`config.mk`:
```
export PLATFORM = ihp-sg13g2
export DESIGN_NAME = vlsu_axi_order_ctrl
export DESIGN_NICKNAME = d
export VERILOG_FILES = /design/src/rtl/vlsu_axi_order_ctrl.sv
export SDC_FILE = /design/constraint.sdc
export NUM_CORES = 1
export LEC_CHECK = 0
export ABC_AREA = 1
export BUFFER_PORTS_ARGS = -buffer_cell sg13g2_buf_4
export CAP_MARGIN = 20
export CORE_AREA = 18 18 81 84
export CTS_BUF_LIST = sg13g2_buf_16
export DETAILED_ROUTE_END_ITERATION = 8
export DIE_AREA = 0 0 99 102
export GPL_TIMING_DRIVEN = 0
export PLACE_DENSITY_LB_ADDON = 0.12
export SYNTH_ARGS = -nofsm -noshare
export SYNTH_HDL_FRONTEND = slang
export SYNTH_SLANG_ARGS = --single-unit
```
`constraint.sdc`:
```
create_clock -name clk_i -period 1.6 [get_ports clk_i]
set_clock_uncertainty 0.2 [all_clocks]
set_input_delay 0.48 -clock clk_i [delete_from_list [all_inputs] [get_ports clk_i]]
set_output_delay 0.48 -clock clk_i [all_outputs]
set_load 0.02 [all_outputs]
```
`src/rtl/vlsu_axi_order_ctrl.sv`:
```
// Issue gate between the VLSU address generator and the AXI AR/AW channels:
// caps outstanding bursts per direction, optional read/write exclusivity, fence drain.
//
// state    | meaning
// ---------+-------------------------------------------------------------
// ST_RUN   | normal issue, subject to outstanding caps and ordering rules
// ST_DRAIN | fence seen: issue blocked, waiting for both counters to reach 0
// ST_ACK   | drain complete: one-cycle fence_ack_o, issue still blocked
module vlsu_axi_order_ctrl #(
  parameter int unsigned MaxOutstandingAr = 8,
  parameter int unsigned MaxOutstandingAw = 8,
  parameter int unsigned CntWidth =
    $clog2(((MaxOutstandingAr > MaxOutstandingAw) ? MaxOutstandingAr : MaxOutstandingAw) + 1)
) (
  input  logic                clk_i,
  input  logic                rst_i,
  input  logic                strict_order_i,
  input  logic                ar_valid_i,
  output logic                ar_ready_o,
  output logic                ar_valid_o,
  input  logic                ar_ready_i,
  input  logic                aw_valid_i,
  output logic                aw_ready_o,
  output logic                aw_valid_o,
  input  logic                aw_ready_i,
  input  logic                r_valid_i,
  input  logic                r_ready_i,
  input  logic                r_last_i,
  input  logic                b_valid_i,
  input  logic                b_ready_i,
  input  logic                fence_req_i,
  output logic                fence_ack_o,
  output logic [CntWidth-1:0] ar_outstanding_o,
  output logic [CntWidth-1:0] aw_outstanding_o,
  output logic                idle_o,
  output logic                err_o
);

  localparam logic [CntWidth-1:0] LimAr = CntWidth'(MaxOutstandingAr);
  localparam logic [CntWidth-1:0] LimAw = CntWidth'(MaxOutstandingAw);
  localparam logic [CntWidth-1:0] CntOne = CntWidth'(1);

  typedef enum logic [1:0] {
    ST_RUN   = 2'd0,
    ST_DRAIN = 2'd1,
    ST_ACK   = 2'd2
  } state_e;

  state_e              r_state;
  state_e              w_state_nxt;
  logic [CntWidth-1:0] r_ar_cnt;
  logic [CntWidth-1:0] r_aw_cnt;
  logic [CntWidth-1:0] w_ar_cnt_nxt;
  logic [CntWidth-1:0] w_aw_cnt_nxt;
  logic                r_prio_w;
  logic                r_err;

  logic w_ar_fire;
  logic w_aw_fire;
  logic w_r_done;
  logic w_b_done;
  logic w_ar_uflow;
  logic w_aw_uflow;
  logic w_ar_zero;
  logic w_aw_zero;
  logic w_order_ar;
  logic w_order_aw;
  logic w_allow_ar;
  logic w_allow_aw;
  logic w_ack;
  logic w_prio_toggle;

  assign w_ar_zero = (r_ar_cnt == '0);
  assign w_aw_zero = (r_aw_cnt == '0);

  // Gates are forced low while reset is held so nothing escapes to AXI.
  assign ar_valid_o = ar_valid_i & w_allow_ar & ~rst_i;
  assign ar_ready_o = ar_ready_i & w_allow_ar & ~rst_i;
  assign aw_valid_o = aw_valid_i & w_allow_aw & ~rst_i;
  assign aw_ready_o = aw_ready_i & w_allow_aw & ~rst_i;
  assign fence_ack_o = w_ack & ~rst_i;

  assign w_ar_fire = ar_valid_o & ar_ready_i;
  assign w_aw_fire = aw_valid_o & aw_ready_i;
  assign w_r_done  = r_valid_i & r_ready_i & r_last_i;
  assign w_b_done  = b_valid_i & b_ready_i;

  always_comb begin
    w_ar_cnt_nxt = r_ar_cnt;
    w_ar_uflow   = 1'b0;
    unique case ({w_ar_fire, w_r_done})
      2'b10: w_ar_cnt_nxt = r_ar_cnt + CntOne;
      2'b01: begin
        if (w_ar_zero) w_ar_uflow = 1'b1;
        else           w_ar_cnt_nxt = r_ar_cnt - CntOne;
      end
      default: ;
    endcase
  end

  always_comb begin
    w_aw_cnt_nxt = r_aw_cnt;
    w_aw_uflow   = 1'b0;
    unique case ({w_aw_fire, w_b_done})
      2'b10: w_aw_cnt_nxt = r_aw_cnt + CntOne;
      2'b01: begin
        if (w_aw_zero) w_aw_uflow = 1'b1;
        else           w_aw_cnt_nxt = r_aw_cnt - CntOne;
      end
      default: ;
    endcase
  end

  // With nothing in flight and both sides asking, prio_w picks a single winner.
  always_comb begin
    w_order_ar = 1'b1;
    w_order_aw = 1'b1;
    if (strict_order_i) begin
      if (w_ar_zero && w_aw_zero && ar_valid_i && aw_valid_i) begin
        w_order_ar = ~r_prio_w;
        w_order_aw = r_prio_w;
      end else begin
        w_order_ar = w_aw_zero;
        w_order_aw = w_ar_zero;
      end
    end
  end

  assign w_prio_toggle = strict_order_i &
                         ((~r_prio_w & w_ar_fire & aw_valid_i) |
                          ( r_prio_w & w_aw_fire & ar_valid_i));

  always_comb begin
    w_state_nxt = r_state;
    w_allow_ar  = 1'b0;
    w_allow_aw  = 1'b0;
    w_ack       = 1'b0;
    unique case (r_state)
      ST_RUN: begin
        if (fence_req_i) begin
          w_state_nxt = ST_DRAIN;
        end else begin
          w_allow_ar = (r_ar_cnt < LimAr) & w_order_ar;
          w_allow_aw = (r_aw_cnt < LimAw) & w_order_aw;
        end
      end
      ST_DRAIN: begin
        if ((w_ar_cnt_nxt == '0) && (w_aw_cnt_nxt == '0)) w_state_nxt = ST_ACK;
      end
      ST_ACK: begin
        w_ack       = 1'b1;
        w_state_nxt = ST_RUN;
      end
      default: w_state_nxt = ST_RUN;
    endcase
  end

  always_ff @(posedge clk_i) begin
    if (rst_i) begin
      r_state  <= ST_RUN;
      r_ar_cnt <= '0;
      r_aw_cnt <= '0;
      r_prio_w <= 1'b0;
      r_err    <= 1'b0;
    end else begin
      r_state  <= w_state_nxt;
      r_ar_cnt <= w_ar_cnt_nxt;
      r_aw_cnt <= w_aw_cnt_nxt;
      if (w_prio_toggle) r_prio_w <= ~r_prio_w;
      if (w_ar_uflow || w_aw_uflow) r_err <= 1'b1;
    end
  end

  assign ar_outstanding_o = r_ar_cnt;
  assign aw_outstanding_o = r_aw_cnt;
  assign idle_o           = w_ar_zero & w_aw_zero & (r_state == ST_RUN);
  assign err_o            = r_err;

endmodule
```
# Word-level counts from Yosys, hierarchy flattened

Cells that the tools add are included.

Flip-flop bits (word level): 12
Input port bits: 13

Add/sub/neg operators: 4
Order comparisons: 2
Equality and inequality tests: 8
Multiplexer cells: 20
Bitwise logic cells: 26
Reduce and logical (&&, ||, !) cells: 11

Operator list:

| operator                                                              | count |
|---|---|
| 1-bit AND                                                             | 23 |
| 4-bit zero test                                                       | 4 |
| 4-bit case mux with 2 select lines                                    | 2 |
| 1-bit two-way mux                                                     | 13 |
| 4-bit by 1-bit adder with 4-bit output, second input constant         | 2 |
| 4-bit less-than comparator, second input constant                     | 2 |
| 4-bit two-way mux                                                     | 2 |
| 4-bit by 1-bit subtractor with 4-bit output, second input constant    | 2 |
| 2-bit by 1-bit equality test with 1-bit output, second input constant | 3 |
| 2-bit equality test, second input constant                            | 3 |
| 1-bit logical AND                                                     | 4 |
| 2-bit two-way mux                                                     | 2 |
| 2-bit inequality test, second input constant                          | 2 |
| 2-bit case mux with 2 select lines                                    | 1 |
| 2-bit zero test                                                       | 1 |
| 1-bit inverter                                                        | 2 |
| 2-bit AND reduction                                                   | 1 |
| 1-bit logical OR                                                      | 1 |
| 1-bit OR                                                              | 1 |

# Longest topological paths before layout

Gate-level depths: netlist (run 1).

Depth in word-level cells: 18
Gate-level depth with buffers: 17

# Worst setup path before layout (run 1)

OpenSTA, ideal clock, no wires.

Kind: input to register
Start: input port aw_valid_i
End: register r_state[1]
Data arrival time: 1380 ps
Data required time: 1265 ps
Setup slack: -116 ps
Stages on the path: 14
Cell sequence: nand2_1 -> inv_1 -> nand3_1 -> nand3_1 -> nand3_1 -> nor2b_2 -> nand2_2 -> nand2_2 -> nor2_2 -> nor2_2 -> nand2_2 -> nor2_2 -> nand2_2 -> nor4_2

Word-level cells in the longest chain between the ends: 15
Elaborated cells between the ends (all ways): 28
Classes of those cells: eq/ne: 5; mux: 10; bitwise: 8; reduce/logical: 5

Ends and longest elaborated chain:

| what                                                                         | RTL line | source |
|---|---|---|
| start, declared                                                              | 22       | `input logic aw_valid_i,` |
| 1-bit logical AND                                                            | 119      | `if (w_ar_zero && w_aw_zero && ar_valid_i && aw_valid_i) begin` |
| 1-bit two-way mux                                                            | 119      |  |
| 1-bit two-way mux                                                            | 118      | `if (strict_order_i) begin` |
| 1-bit AND (on tied branches)                                                 | 143, 144 |  |
| 1-bit two-way mux                                                            | 140      | `if (fence_req_i) begin` |
| 1-bit two-way mux                                                            | 138      | `unique case (r_state)` |
| 1-bit AND (on tied branches) (2 in a row)                                    | 77, 79   |  |
| 1-bit AND (on tied branches)                                                 | 83, 84   |  |
| 2-bit by 1-bit equality test with 1-bit output, or another cell as far along | 91       | `unique case ({w_ar_fire, w_r_done})` |
| 4-bit case mux with 2 select lines (on tied branches)                        | 91, 104  |  |
| 4-bit zero test                                                              | 148      | `if ((w_ar_cnt_nxt == '0) && (w_aw_cnt_nxt == '0)) w_state_nxt = ST_ACK;` |
| 1-bit logical AND (*)                                                        | 148      |  |
| 2-bit inequality test (no line) (*)                                          | --       |  |
| 2-bit AND reduction (no line) (*)                                            | --       |  |
| end signal, assigned                                                         | 166      | `r_state <= w_state_nxt;` |
| end, declared                                                                | 49       | `state_e r_state;` |

Mark *: on every way between the ends. The rest lies on a longest branch, timed or not.
A chain may end at the register's enable or synchronous reset.

# Final worst setup path (run 1)

Start: register r_aw_cnt[0], in the netlist aw_outstanding_o[0]
End: register r_state[0]

Word-level cells in the longest chain between the ends: 18
Elaborated cells between the ends (all ways): 35
Classes of those cells: add/sub: 2; order compare: 1; eq/ne: 5; mux: 11; bitwise: 8; reduce/logical: 8

Ends and longest elaborated chain:

| what                                                                         | RTL line | source |
|---|---|---|
| start, declared                                                              | 52       | `logic [CntWidth-1:0] r_aw_cnt;` |
| start signal, assigned                                                       | 168      | `r_aw_cnt <= w_aw_cnt_nxt;` |
| 4-bit zero test                                                              | 74       | `assign w_aw_zero = (r_aw_cnt == '0);` |
| 1-bit logical AND (3 in a row)                                               | 119      |  |
| 1-bit two-way mux                                                            | 119      |  |
| 1-bit two-way mux                                                            | 118      |  |
| 1-bit AND (on tied branches)                                                 | 143, 144 |  |
| 1-bit two-way mux                                                            | 140      |  |
| 1-bit two-way mux                                                            | 138      |  |
| 1-bit AND (on tied branches) (2 in a row)                                    | 77, 79   |  |
| 1-bit AND (on tied branches)                                                 | 83, 84   |  |
| 2-bit by 1-bit equality test with 1-bit output, or another cell as far along | 91       |  |
| 4-bit case mux with 2 select lines (on tied branches)                        | 91, 104  |  |
| 4-bit zero test                                                              | 148      |  |
| 1-bit logical AND (*)                                                        | 148      |  |
| 2-bit inequality test (no line) (*)                                          | --       |  |
| 2-bit AND reduction (no line) (*)                                            | --       |  |

Marks and branches as above.

==> summary.md, run 1 <==
| Metric | Value |
|---|---|
| Status | finished, violations left |
| Failing checks | negative setup slack |
| Number of well taps | 0 |
| Die W | 99 um |
| Number of hold-repair buffers added at the cts stage | 0 |
| Die Ht | 102 um |
| Pwr Density | 465 nW/um2 |
| Post-Layout Cell Count | 220 |
| Period minus WS final | 1910 ps |
| Worst EP arrival | 1700 ps |
| Clock-pin slew of the registers on the worst-case setup and hold paths | 20 ps |
| Slew at the pin closest to its max-slew limit | 187 ps |
| Routed Antenna Nets | 0 |
| Average via count per standard cell | 5.50 |
| Worst-case register-to-register setup slack | -310 ps |
| GRT overflow | 0 |
| CTS tree | built |
| Number of hold violations in the final report | 0 |
| Post-route cell area | 2750 um2 |
| Reg2reg end | r_state[0]$_SDFFE_PP0P_ |
| Number of sinks handled by clock tree synthesis | 12 |
| Effective utilization at floorplan | 0.435 |
| Clk buf depth | 2 |
| Clock latency on the worst-skew pair | 120 ps |
| Worst reg2reg startpoint | aw_outstanding_o[0]$_SDFF_PP0_ |
| Critical Path Sink Type | flip-flop |
| Worst hold-check path type | reg2reg |
| Period utilization | 1.19 |
| Largest area contributor in the synthesized netlist | sg13g2_dfrbpq_1 |
| Wirelength, routed | 4710 um |
| Cells after Synth | 149 |
| Fraction of final layout cells with drive strength greater than 1 | 0.382 |
| Port Buffers | 26 |
| Wire length per cell | 21.4 um |
| Aggregate global-route resource usage | 0.0613 |
| Global-route wire length before repair | 6800 um |
| Worst vdd rail ir drop | 5.52 mV |
| Via count of the first global-routing pass | 1064 |
| Final total negative setup slack | -2170 ps |
| Pin count of the biggest net entering global routing | 9 |
| Final slew viol count | 0 |
| IO Count | 28 |
| Sequential cell area fraction in the yosys report | 0.337 |
| Commonest cells after routing, fill and taps aside | sg13g2_buf_1, sg13g2_buf_4, sg13g2_nand2_1 |
| CP Data Required Time | 1390 ps |
| CP Class | reg2reg |
| Hpwl dp | 3150 um |
| Worst setup slack after placement | -383 ps |
| Placer congestion estimate | 0.459 |
| Headroom to the max-slew limit | 0.925 |
| Critical Path Fanout Max | 5 |
| Total inserted antenna cells | 0 |
| # Max-Cap Violations | 0 |
| End point of the worst hold path | err_o$_SDFFE_PP0P_ |
| Startpoint of the tightest hold check path | err_o$_SDFFE_PP0P_ |
| Worst hold path stage count | 2 |
| Die ar. | 10100 um2 |
| Mapped cell area | 1740 um2 |
| Layout Nets | 235 |
| Cell Rows | 17 |
| Predominant post-synthesis flop cell | sg13g2_dfrbpq_1 |
| Unrepaired setup endpoints after global routing | true |
| CP Launch Type | flip-flop |
| Number of library cell types mapped by synthesis | 24 |
| Final critical-path setup slack | -310 ps |
| Utilization after layout | 0.686 |
| Max Fclk | 523 MHz |
| Number of cells in the design after placement | 187 |
| Leakage | 101 nW |
| Setup-failing EPs final | 12 |
| Total of flip-flops plus latches after synthesis | 12 |
| Core Region | 4010 um2 |
| Number of max-fanout violations in the final report | 0 |
| Antenna violations before repair | 0 |
| Via count | 1209 |
| Placed cell area | 2240 um2 |
| Post-Synthesis Mean Instance Area | 11.7 um2 |
| Ys Warns | 1 |
| Iteration-0 DRC count of the detailed router | 86 |
| Synth-to-Final Area Change | 57.6% |
| DRC violations left | 0 |
| Most frequent standard cell in the layout excluding fill and tap cells | sg13g2_buf_1 |
| Root buf cell | sg13g2_buf_16 |
| Detailed-routing iteration count for the pre-antenna-repair pass | 4 |
| Worst Reg-to-Reg Cells | 16 |
| Largest cells by area after synthesis | sg13g2_dfrbpq_1, sg13g2_nand2_1, sg13g2_nor2_1, sg13g2_nand3_1, sg13g2_inv_1 |
| Portion of synthesized cell area occupied by the leading cell type | 0.337 |
| Htree depth | 1 |
| TritonCTS Buffers | 3 |
worst max path at each step:
stage,startpoint,endpoint,slack [ps],cells after the start
finish,aw_outstanding_o[0]$_SDFF_PP0_,r_state[0]$_SDFFE_PP0P_,-310,16
global placement,fence_req_i,r_state[1]$_SDFFE_PP0P_,-360,13
floorplan,aw_valid_i,r_state[1]$_SDFFE_PP0P_,-100,14
global route,aw_outstanding_o[0]$_SDFF_PP0_,r_state[0]$_SDFFE_PP0P_,-480,16
CTS,aw_outstanding_o[0]$_SDFF_PP0_,aw_valid_o,-230,8
detailed placement,fence_req_i,r_state[0]$_SDFFE_PP0P_,-380,14
worst max-delay path, cell delays in order, from the launching register on:
cell             delay [ps]
sg13g2_dfrbpq_2         180
sg13g2_nor2_2            70
sg13g2_nand3_1          180
sg13g2_nor2_2           100
sg13g2_nand3_1          100
sg13g2_nand3_1          100
sg13g2_nand3_1          140
sg13g2_nor2b_2          100
sg13g2_nand2_2          120
sg13g2_buf_1            100
sg13g2_nand3_1           60
sg13g2_nand2_2           80
sg13g2_nand2_2           40
sg13g2_nor2_2            40
sg13g2_nand2_2           50
sg13g2_nand2_1           50
sg13g2_a21oi_1           70
layout make-up:
type / instances / area [um2]
Tie cell: 12 / 87.1
Fill cell: 205 / 1260
Buffer: 3 / 25.4
Multi-Input combinational cell: 114 / 1110
Inverter: 19 / 112
Sequential cell: 12 / 601
Clock buffer: 3 / 136
Timing Repair Buffer: 57 / 680
where the power goes:
| part | internal, mW | switching (mW) |
|---|---|---|
| logic | 0.214 | 0.243 |
| clock network | 0.273 | 0.0877 |
| registers | 0.448 | 0.0128 |
| total | 0.935 | 0.343 |
registers in the layout, indices dropped and copies added, names as in the netlist:
signal,flops
r_state,2
err_o,1
r_prio_w,1
aw_outstanding_o,4
ar_outstanding_o,4
repair_timing:
| item | in CTS | in global routing |
|---|---|---|
| hold endpoints to repair | 0 | 0 |
| resized for setup | 16 | 16 |
| pin swaps | 13 | 15 |
| setup endpoints to repair | 11 | 16 |
| setup buffers | 23 | 11 |
logic make-up after synthesis:
kind of cell	after synthesis	synth area share
flops	12	0.337
compound gates	10	0.0530
other cells	1	0.00416
simple gates	101	0.507
buf+inv	22	0.0739
xor+xnor	3	0.0250
per-layer routing:
metal / vias up / GRT usage / wire (um)
Metal3: 56 / 0.0844 / 1890
Metal5: - / 0 / 0
Metal4: 0 / 0 / 245
Metal2: 541 / 0.170 / 2570
Metal1: 612 / - / -
synth_stat cells (2+ instances only):
cell type        count
sg13g2_nand2_1      26
sg13g2_nor2_1       24
sg13g2_inv_1        18
sg13g2_nand3_1      18
sg13g2_dfrbpq_1     12
sg13g2_nand2_2       9
sg13g2_nor2_2        7
sg13g2_a21oi_1       6
sg13g2_nor2b_1       4
sg13g2_nand2b_1      3
sg13g2_nand4_1       3
sg13g2_o21ai_1       3
sg13g2_xnor2_1       3
sg13g2_buf_1         2
sg13g2_nor3_1        2
through the flow:
| step | power [mW] | hold WS [ps] |
|---|---|---|
| 2_1_floorplan | 0.666 | 73.8 |
| 3_3_place_gp | 0.762 | 90.0 |
| 3_5_place_dp | 0.772 | 92.0 |
| 4_1_cts | 1.25 | 98.8 |
| 5_1_grt | 1.33 | 117 |
| 6_report | 1.28 | 93.3 |
No activity file was read; power rests on OpenSTA's default activity.
==> inputs of run 2 (changes only) <==
BUFFER_PORTS_ARGS = -buffer_cell sg13g2_buf_2   (was -buffer_cell sg13g2_buf_4)
SKIP_LAST_GASP = 1   (was default)
==> run 2 against run 1 <==
The run still ends with negative setup slack unresolved. Sequential share of layout area increased by 0.21 points. Via count decreased by 2.6%. Non-clock buffer count rose by 8. Combinational power down 4%. Sequential cell count unchanged. Largest cell class unchanged. Critical path depth is 4 lower. Register-to-register slack worse by 40 ps. Critical path type is now reg2out. Die area unchanged. Largest power group unchanged. Critical endpoint is now ar_valid_o. Highest routed layer unchanged. Core utilization fell by 0.45 points. Worst setup slack got worse by 43 ps.
==> summary.md, run 2 (same netlist as run 1, synthesis figures left out) <==
| Metric | Value |
|---|---|
| Status | finished, violations left |
| Failing checks | negative setup slack |
| Number of hold-repair buffers added at the cts stage | 0 (unchanged) |
| Cell Rows | 17 (unchanged) |
| DRC violations left | 0 (unchanged) |
| Worst setup slack after placement | -401 ps (-17.9 ps) |
| Wire length per cell | 19.7 um (-7.7%) |
| Pwr Density | 462 nW/um2 (-0.63%) |
| Utilization after layout | 0.681 (-0.00453) |
| Max Fclk | 512 MHz (-2.2%) |
| Slowest Stage Delay on Critical Path | 180 ps (about the same) |
| Global-route wire length before repair | 7060 um (+3.7%) |
| Synth-to-Final Area Change | 56.6% |
| Number of sinks handled by clock tree synthesis | 12 (unchanged) |
| Worst hold-check path type | reg2reg |
| Fraction of final layout cells with drive strength greater than 1 | 0.408 (+0.0261) |
| Reg2reg end | r_state[1]$_SDFFE_PP0P_ |
| Period minus WS final | 1950 ps (+42.7 ps) |
| Critical Path Fanout Max | 3 (-2) |
| Number of well taps | 0 (unchanged) |
| Port Buffers | 26 (unchanged) |
| GRT Metal4 Usage | 0.00470 (+0.00470) |
| Number of max-fanout violations in the final report | 0 (unchanged) |
| Wirelength, routed | 4500 um (-4.4%) |
| GRT overflow | 0 (unchanged) |
| Total inserted antenna cells | 0 (unchanged) |
| Commonest cells after routing, fill and taps aside | sg13g2_buf_1, sg13g2_buf_2, sg13g2_nand2_2 |
| Headroom to the max-slew limit | 0.921 (-0.00439) |
| Buffers & Inverters on Critical Path | 4 (+3) |
| Average via count per standard cell | 5.17 (-6.0%) |
| Most frequent standard cell in the layout excluding fill and tap cells | sg13g2_buf_1 |
| Routed Antenna Nets | 0 (unchanged) |
| Period utilization | 1.22 (+0.0267) |
| CP Class | reg2out |
| Multi-input gate area in the final layout | 1120 um2 (+0.98%) |
| CP Data Required Time | 920 ps (-470 ps) |
| Iteration-0 DRC count of the detailed router | 52 (-40%) |
| Leakage | 103 nW (+1.9%) |
| Unrepaired setup endpoints after global routing | true |
| Register cell area after layout | 602 um2 (+0.30%) |
| Detailed-routing iteration count for the pre-antenna-repair pass | 4 (unchanged) |
| IO Count | 28 (unchanged) |
| Worst hold path stage count | 2 (unchanged) |
| End point of the worst hold path | err_o$_SDFFE_PP0P_ |
| Cell family with the largest share of critical-path delay | simple AND/OR/NAND/NOR gates |
| Aggregate global-route resource usage | 0.0630 (+0.00167) |
| Gr busiest metal | Metal2 |
| Worst Reg-to-Reg Cells | 18 (+2) |
| Clock-pin slew of the registers on the worst-case setup and hold paths | 20 ps (about the same) |
| Number of inserted filler cells in the final layout | 205 (unchanged) |
| Metal3 GRT Util | 0.0884 (+0.00409) |
| TritonCTS Buffers | 3 (unchanged) |
| Worst vdd rail ir drop | 6.00 mV (+8.7%) |
| Placer congestion estimate | 0.465 (+1.3%) |
| CTS tree | built |
| Worst reg2reg startpoint | aw_outstanding_o[1]$_SDFF_PP0_ |
| Number of hold violations in the final report | 0 (unchanged) |
| Htree depth | 1 (unchanged) |
| Via count | 1178 (-2.6%) |
| Final slew viol count | 0 (unchanged) |
| Startpoint of the tightest hold check path | err_o$_SDFFE_PP0P_ |
| Clk buf depth | 2 (unchanged) |
| Worst EP arrival | 1270 ps (-430 ps) |
| Critical Path Sink Type | primary output |
| Via count of the first global-routing pass | 1154 (+8.5%) |
| Slew at the pin closest to its max-slew limit | 198 ps (+11.0 ps) |
| Root buf cell | sg13g2_buf_16 |
| Post-route cell area | 2730 um2 (-0.66%) |
| Die ar. | 10100 um2 (unchanged) |
| Pin count of the biggest net entering global routing | 9 (unchanged) |
| Clock latency on the worst-skew pair | 120 ps (about the same) |
| Worst-case register-to-register setup slack | -350 ps (-40 ps) |
| Placed cell area | 2090 um2 (-6.3%) |
| Core Region | 4010 um2 (unchanged) |
| Final critical-path setup slack | -353 ps (-42.7 ps) |
| Effective utilization at floorplan | 0.435 (unchanged) |
| Total design power | 1.26 mW (-1.3%) |
| Antenna violations before repair | 0 (unchanged) |
| Global Route Metal2 Usage | 0.167 (-0.00235) |
| Layout Nets | 243 (+3.4%) |
| Die W | 99 um (unchanged) |
| Hpwl dp | 3100 um (-1.4%) |
| Die Ht | 102 um (unchanged) |
| # Max-Cap Violations | 0 (unchanged) |
| Setup-failing EPs final | 17 (+5) |
| CP Launch Type | flip-flop |
| Max stage delay cell, worst path | sg13g2_dfrbpq_2 |
| Cells traversed along the worst timing path | nor2_2 -> nand3_1 -> buf_2 -> nor2_2 -> nand3_1 -> buf_1 -> nand2_2 -> nand2_2 -> nand3_1 -> buf_1 -> nor2_2 -> buf_8 |
## run 2: cell count changes in the layout (fill, tap and decap cells not counted), moves of 2 or more
| cell | delta |
|---|---|
| sg13g2_buf_1 | +4 |
| sg13g2_buf_8 | -2 |
| sg13g2_nand2_2 | +5 |
| sg13g2_buf_4 | -19 |
| sg13g2_buf_2 | +24 |
| sg13g2_nand2_1 | -5 |
## run 2: power by group
group	internal (mW)	switching [mW]
clock	0.273	0.0892
combinational	0.205	0.234
sequential	0.448	0.0122
total	0.926	0.336
## run 2: worst max path at each step
stage / endpoint / depth (start not counted) / from / slack [ps]
2_1_floorplan: r_state[1]$_SDFFE_PP0P_ / 14 / aw_valid_i / -100
3_3_place_gp: r_state[1]$_SDFFE_PP0P_ / 13 / fence_req_i / -370
3_5_place_dp: r_state[0]$_SDFFE_PP0P_ / 14 / fence_req_i / -400
4_1_cts: ar_valid_o / 5 / rst_i / -240
5_1_grt: r_state[1]$_SDFFE_PP0P_ / 18 / aw_outstanding_o[1]$_SDFF_PP0_ / -540
6_report: ar_valid_o / 12 / aw_outstanding_o[1]$_SDFF_PP0_ / -350
## run 2: what timing repair did
action | 4_1_cts | 5_1_grt
setup endpoints to repair | 11 | 18
gates resized for setup | 19 | 21
pin swaps | 23 | 18
endpoints found under the hold margin | 0 | 0
setup buffers | 35 | 11
## run 2: routing by layer
layer | part of all wire | vias up | wire [um]
Metal1 | - | 628 | -
Metal2 | 0.54 | 500 | 2420
Metal3 | 0.40 | 50 | 1790
Metal4 | 0.063 | 0 | 285
Metal5 | 0 | - | 0
## run 2: cell type report
| cell class | count | area share |
|---|---|---|
| tie | 12 | 0.0319 |
| clock buffer | 3 | 0.0498 |
| buffer | 2 | 0.00598 |
| multi-input combinational | 114 | 0.409 |
| timing repair buffer | 66 | 0.241 |
| sequential | 12 | 0.221 |
| inverter | 19 | 0.0412 |
## run 2: through the flow
step	setup TNS (ps)	cells	hold slack, ps
4_1_cts	-1810	224	105
3_5_place_dp	-2690	187	98.6
6_report	-3070	228	95.1
2_1_floorplan	-262	160	73.8
3_3_place_gp	-2170	186	87.3
5_1_grt	-5540	228	119
## run 2: worst min-delay path, cell delays in order (launching register included)
cell and delay, ps:
sg13g2_dfrbpq_1 170, sg13g2_inv_1 30, sg13g2_a21oi_1 50
==> inputs of run 3 (changes only) <==
BUFFER_PORTS_ARGS = default   (was -buffer_cell sg13g2_buf_2)
DONT_BUFFER_PORTS = 1   (was default)
==> run 3 against run 2 <==
The flow still finishes with violations (negative setup slack). Clock-buffer cell count unchanged. Sequential power rose by 4.3%. Design area shrank 19%. Via count down 17%. Worst setup slack better by 55 ps. Fmax increased by 2.9%. Hold slack better by 19 ps. Global-route usage fell by 1.1 points. Core utilization shrank 13 points. Combinational power fell by 35%. Power shrank 11%. Largest cell class unchanged. Highest routed layer unchanged.
==> summary.md, run 3 (same netlist as run 1, synthesis figures left out) <==
| Metric | Value |
|---|---|
| TritonCTS Buffers | 3 (unchanged) |
| Fraction of final layout cells with drive strength greater than 1 | 0.322 (-0.0855) |
| Wirelength, routed | 3650 um (-19%) |
| Wire length the detailed router placed on Metal2 | 1930 um (-20%) |
| Cell Rows | 17 (unchanged) |
| Max stage delay cell, worst path | sg13g2_dfrbpq_2 |
| Hpwl dp | 2810 um (-9.3%) |
| Iteration-0 DRC count of the detailed router | 37 (-29%) |
| Total inserted antenna cells | 0 (unchanged) |
| Worst path depth | 9 (-3) |
| Buffers & Inverters on Critical Path | 2 (-2) |
| Via count | 977 (-17%) |
| Highest metal used | Metal4 |
| Core Region | 4010 um2 (unchanged) |
| Wire length per cell | 19.9 um (+1.0%) |
| Leakage | 119 nW (+16%) |
| Antenna violations before repair | 0 (unchanged) |
| Cells traversed along the worst timing path | nor2_2 -> nand3_1 -> buf_4 -> nor2_2 -> nand3_1 -> nand3_1 -> nand3_1 -> buf_1 -> nor2_2 |
| Routed Antenna Nets | 0 (unchanged) |
| Cell family with the largest share of critical-path delay | simple AND/OR/NAND/NOR gates |
| Multi-input gate area in the final layout | 1090 um2 (-2.4%) |
| Effective utilization at floorplan | 0.435 (unchanged) |
| Number of well taps | 0 (unchanged) |
| Clock-pin slew of the registers on the worst-case setup and hold paths | 20 ps (about the same) |
| Pin count of the biggest net entering global routing | 9 (unchanged) |
| Total design power | 1.13 mW (-11%) |
| Number of inserted filler cells in the final layout | 256 (+25%) |
| Synth-to-Final Area Change | 26.7% |
| Final critical-path setup slack | -298 ps (+54.7 ps) |
| Number of hold violations in the final report | 0 (unchanged) |
| WL Metal3 | 1630 um (-9.4%) |
| Most frequent standard cell in the layout excluding fill and tap cells | sg13g2_nand2_1 |
| GRT overflow | 0 (unchanged) |
| Critical Path Sink Type | primary output |
| Final total negative setup slack | -1670 ps (+1400 ps) |
| Detailed-routing iteration count for the pre-antenna-repair pass | 4 (unchanged) |
| Die ar. | 10100 um2 (unchanged) |
| Number of cells in the design after placement | 161 (-14%) |
| Slew at the pin closest to its max-slew limit | 305 ps (+107 ps) |
| DRC violations left | 0 (unchanged) |
| Die Ht | 102 um (unchanged) |
| Root buf cell | sg13g2_buf_16 |
| Via count of the first global-routing pass | 994 (-14%) |
| Placer congestion estimate | 0.470 (+1.2%) |
| Htree depth | 1 (unchanged) |
| Slowest Stage Delay on Critical Path | 230 ps (+50 ps) |
| IO Count | 28 (unchanged) |
| Max Fclk | 527 MHz (+2.9%) |
| Die W | 99 um (unchanged) |
| Number of sinks handled by clock tree synthesis | 12 (unchanged) |
| CP Launch Type | flip-flop |
| Pwr Density | 510 nW/um2 (+10%) |
| Utilization after layout | 0.551 (-0.130) |
| Worst EP arrival | 1220 ps (-50 ps) |
| # Max-Cap Violations | 0 (unchanged) |
| Global-route wire length before repair | 5910 um (-16%) |
| Period utilization | 1.19 (-0.0342) |
| CP Class | reg2out |
| Final slew viol count | 0 (unchanged) |
| Number of max-fanout violations in the final report | 0 (unchanged) |
| Worst hold-check path type | reg2reg |
| Headroom to the max-slew limit | 0.878 (-0.0425) |
| Unrepaired setup endpoints after global routing | true |
| Setup-failing EPs final | 12 (-5) |
| Worst vdd rail ir drop | 5.62 mV (-6.5%) |
| Aggregate global-route resource usage | 0.0521 (-0.0108) |
| Most frequent CP cell | sg13g2_nand3_1 |
| Layout Nets | 198 (-19%) |
| Clock latency on the worst-skew pair | 120 ps (about the same) |
| Critical Path Fanout Max | 5 (+2) |
| Status | finished, violations left |
| Clk buf depth | 2 (unchanged) |
| CP Data Required Time | 920 ps (about the same) |
| DR WL Metal4 | 94 um (-67%) |
| Worst Reg-to-Reg Cells | 16 (-2) |
| CTS tree | built |
| Worst hold path stage count | 1 (-1) |
| Commonest cells after routing, fill and taps aside | sg13g2_nand2_1, sg13g2_nand3_1, sg13g2_buf_1 |
| Port Buffers | 0 (-100%) |
| Period minus WS final | 1900 ps (-54.7 ps) |
| Failing checks | negative setup slack |
| Average via count per standard cell | 5.34 (+3.3%) |
| Register cell area after layout | 602 um2 (unchanged) |
| Post-Layout Cell Count | 183 (-20%) |
[run 3: path summary, 6_finish.rpt]
| check | start | to | slack [ps] |
|---|---|---|---|
| setup reg to reg | aw_outstanding_o[0]$_SDFF_PP0_ | r_state[1]$_SDFFE_PP0P_ | -250 |
| hold reg to reg | r_state[1]$_SDFFE_PP0P_ | r_state[1]$_SDFFE_PP0P_ | 110 |
| hold / removal | r_state[1]$_SDFFE_PP0P_ | r_state[1]$_SDFFE_PP0P_ | 110 |
| setup / recovery | aw_outstanding_o[0]$_SDFF_PP0_ | aw_valid_o | -300 |
[run 3: final cells by class]
class	count	area share
Inverter	19	0.0501
Clock buffer	3	0.0616
Sequential cell	12	0.273
Timing Repair Buffer	20	0.0706
Multi-Input combinational cell	114	0.493
Tie cell	12	0.0394
Buffer	3	0.0123
[run 3: timing repair]
action                                 4_1_cts  5_1_grt
resized for setup                           14       11
endpoints found under the hold margin        0        0
setup buffers                               18        3
setup endpoints to repair                   16       18
pin swaps                                   14       11
hold buffers                                 0        0
[run 3: power by group]
part | switching, mW | internal (mW)
clock | 0.0873 | 0.273
combinational | 0.170 | 0.116
sequential | 0.0313 | 0.448
total | 0.289 | 0.838
[run 3: routing by layer]
| layer | vias up | GRT usage |
|---|---|---|
| Metal3 | 21 | 0.0795 |
| Metal1 | 539 | - |
| Metal4 | 0 | 0 |
| Metal5 | - | 0 |
| Metal2 | 417 | 0.134 |
[run 3: stage by stage]
stage          setup slack (ps)  area [um2]  hold WS (ps)
2_1_floorplan             -95.9        1850          73.8
3_3_place_gp               -317        1850          92.8
3_5_place_dp               -333        1860           100
4_1_cts                    -213        2170           108
5_1_grt                    -416        2210           139
6_report                   -298        2210           114
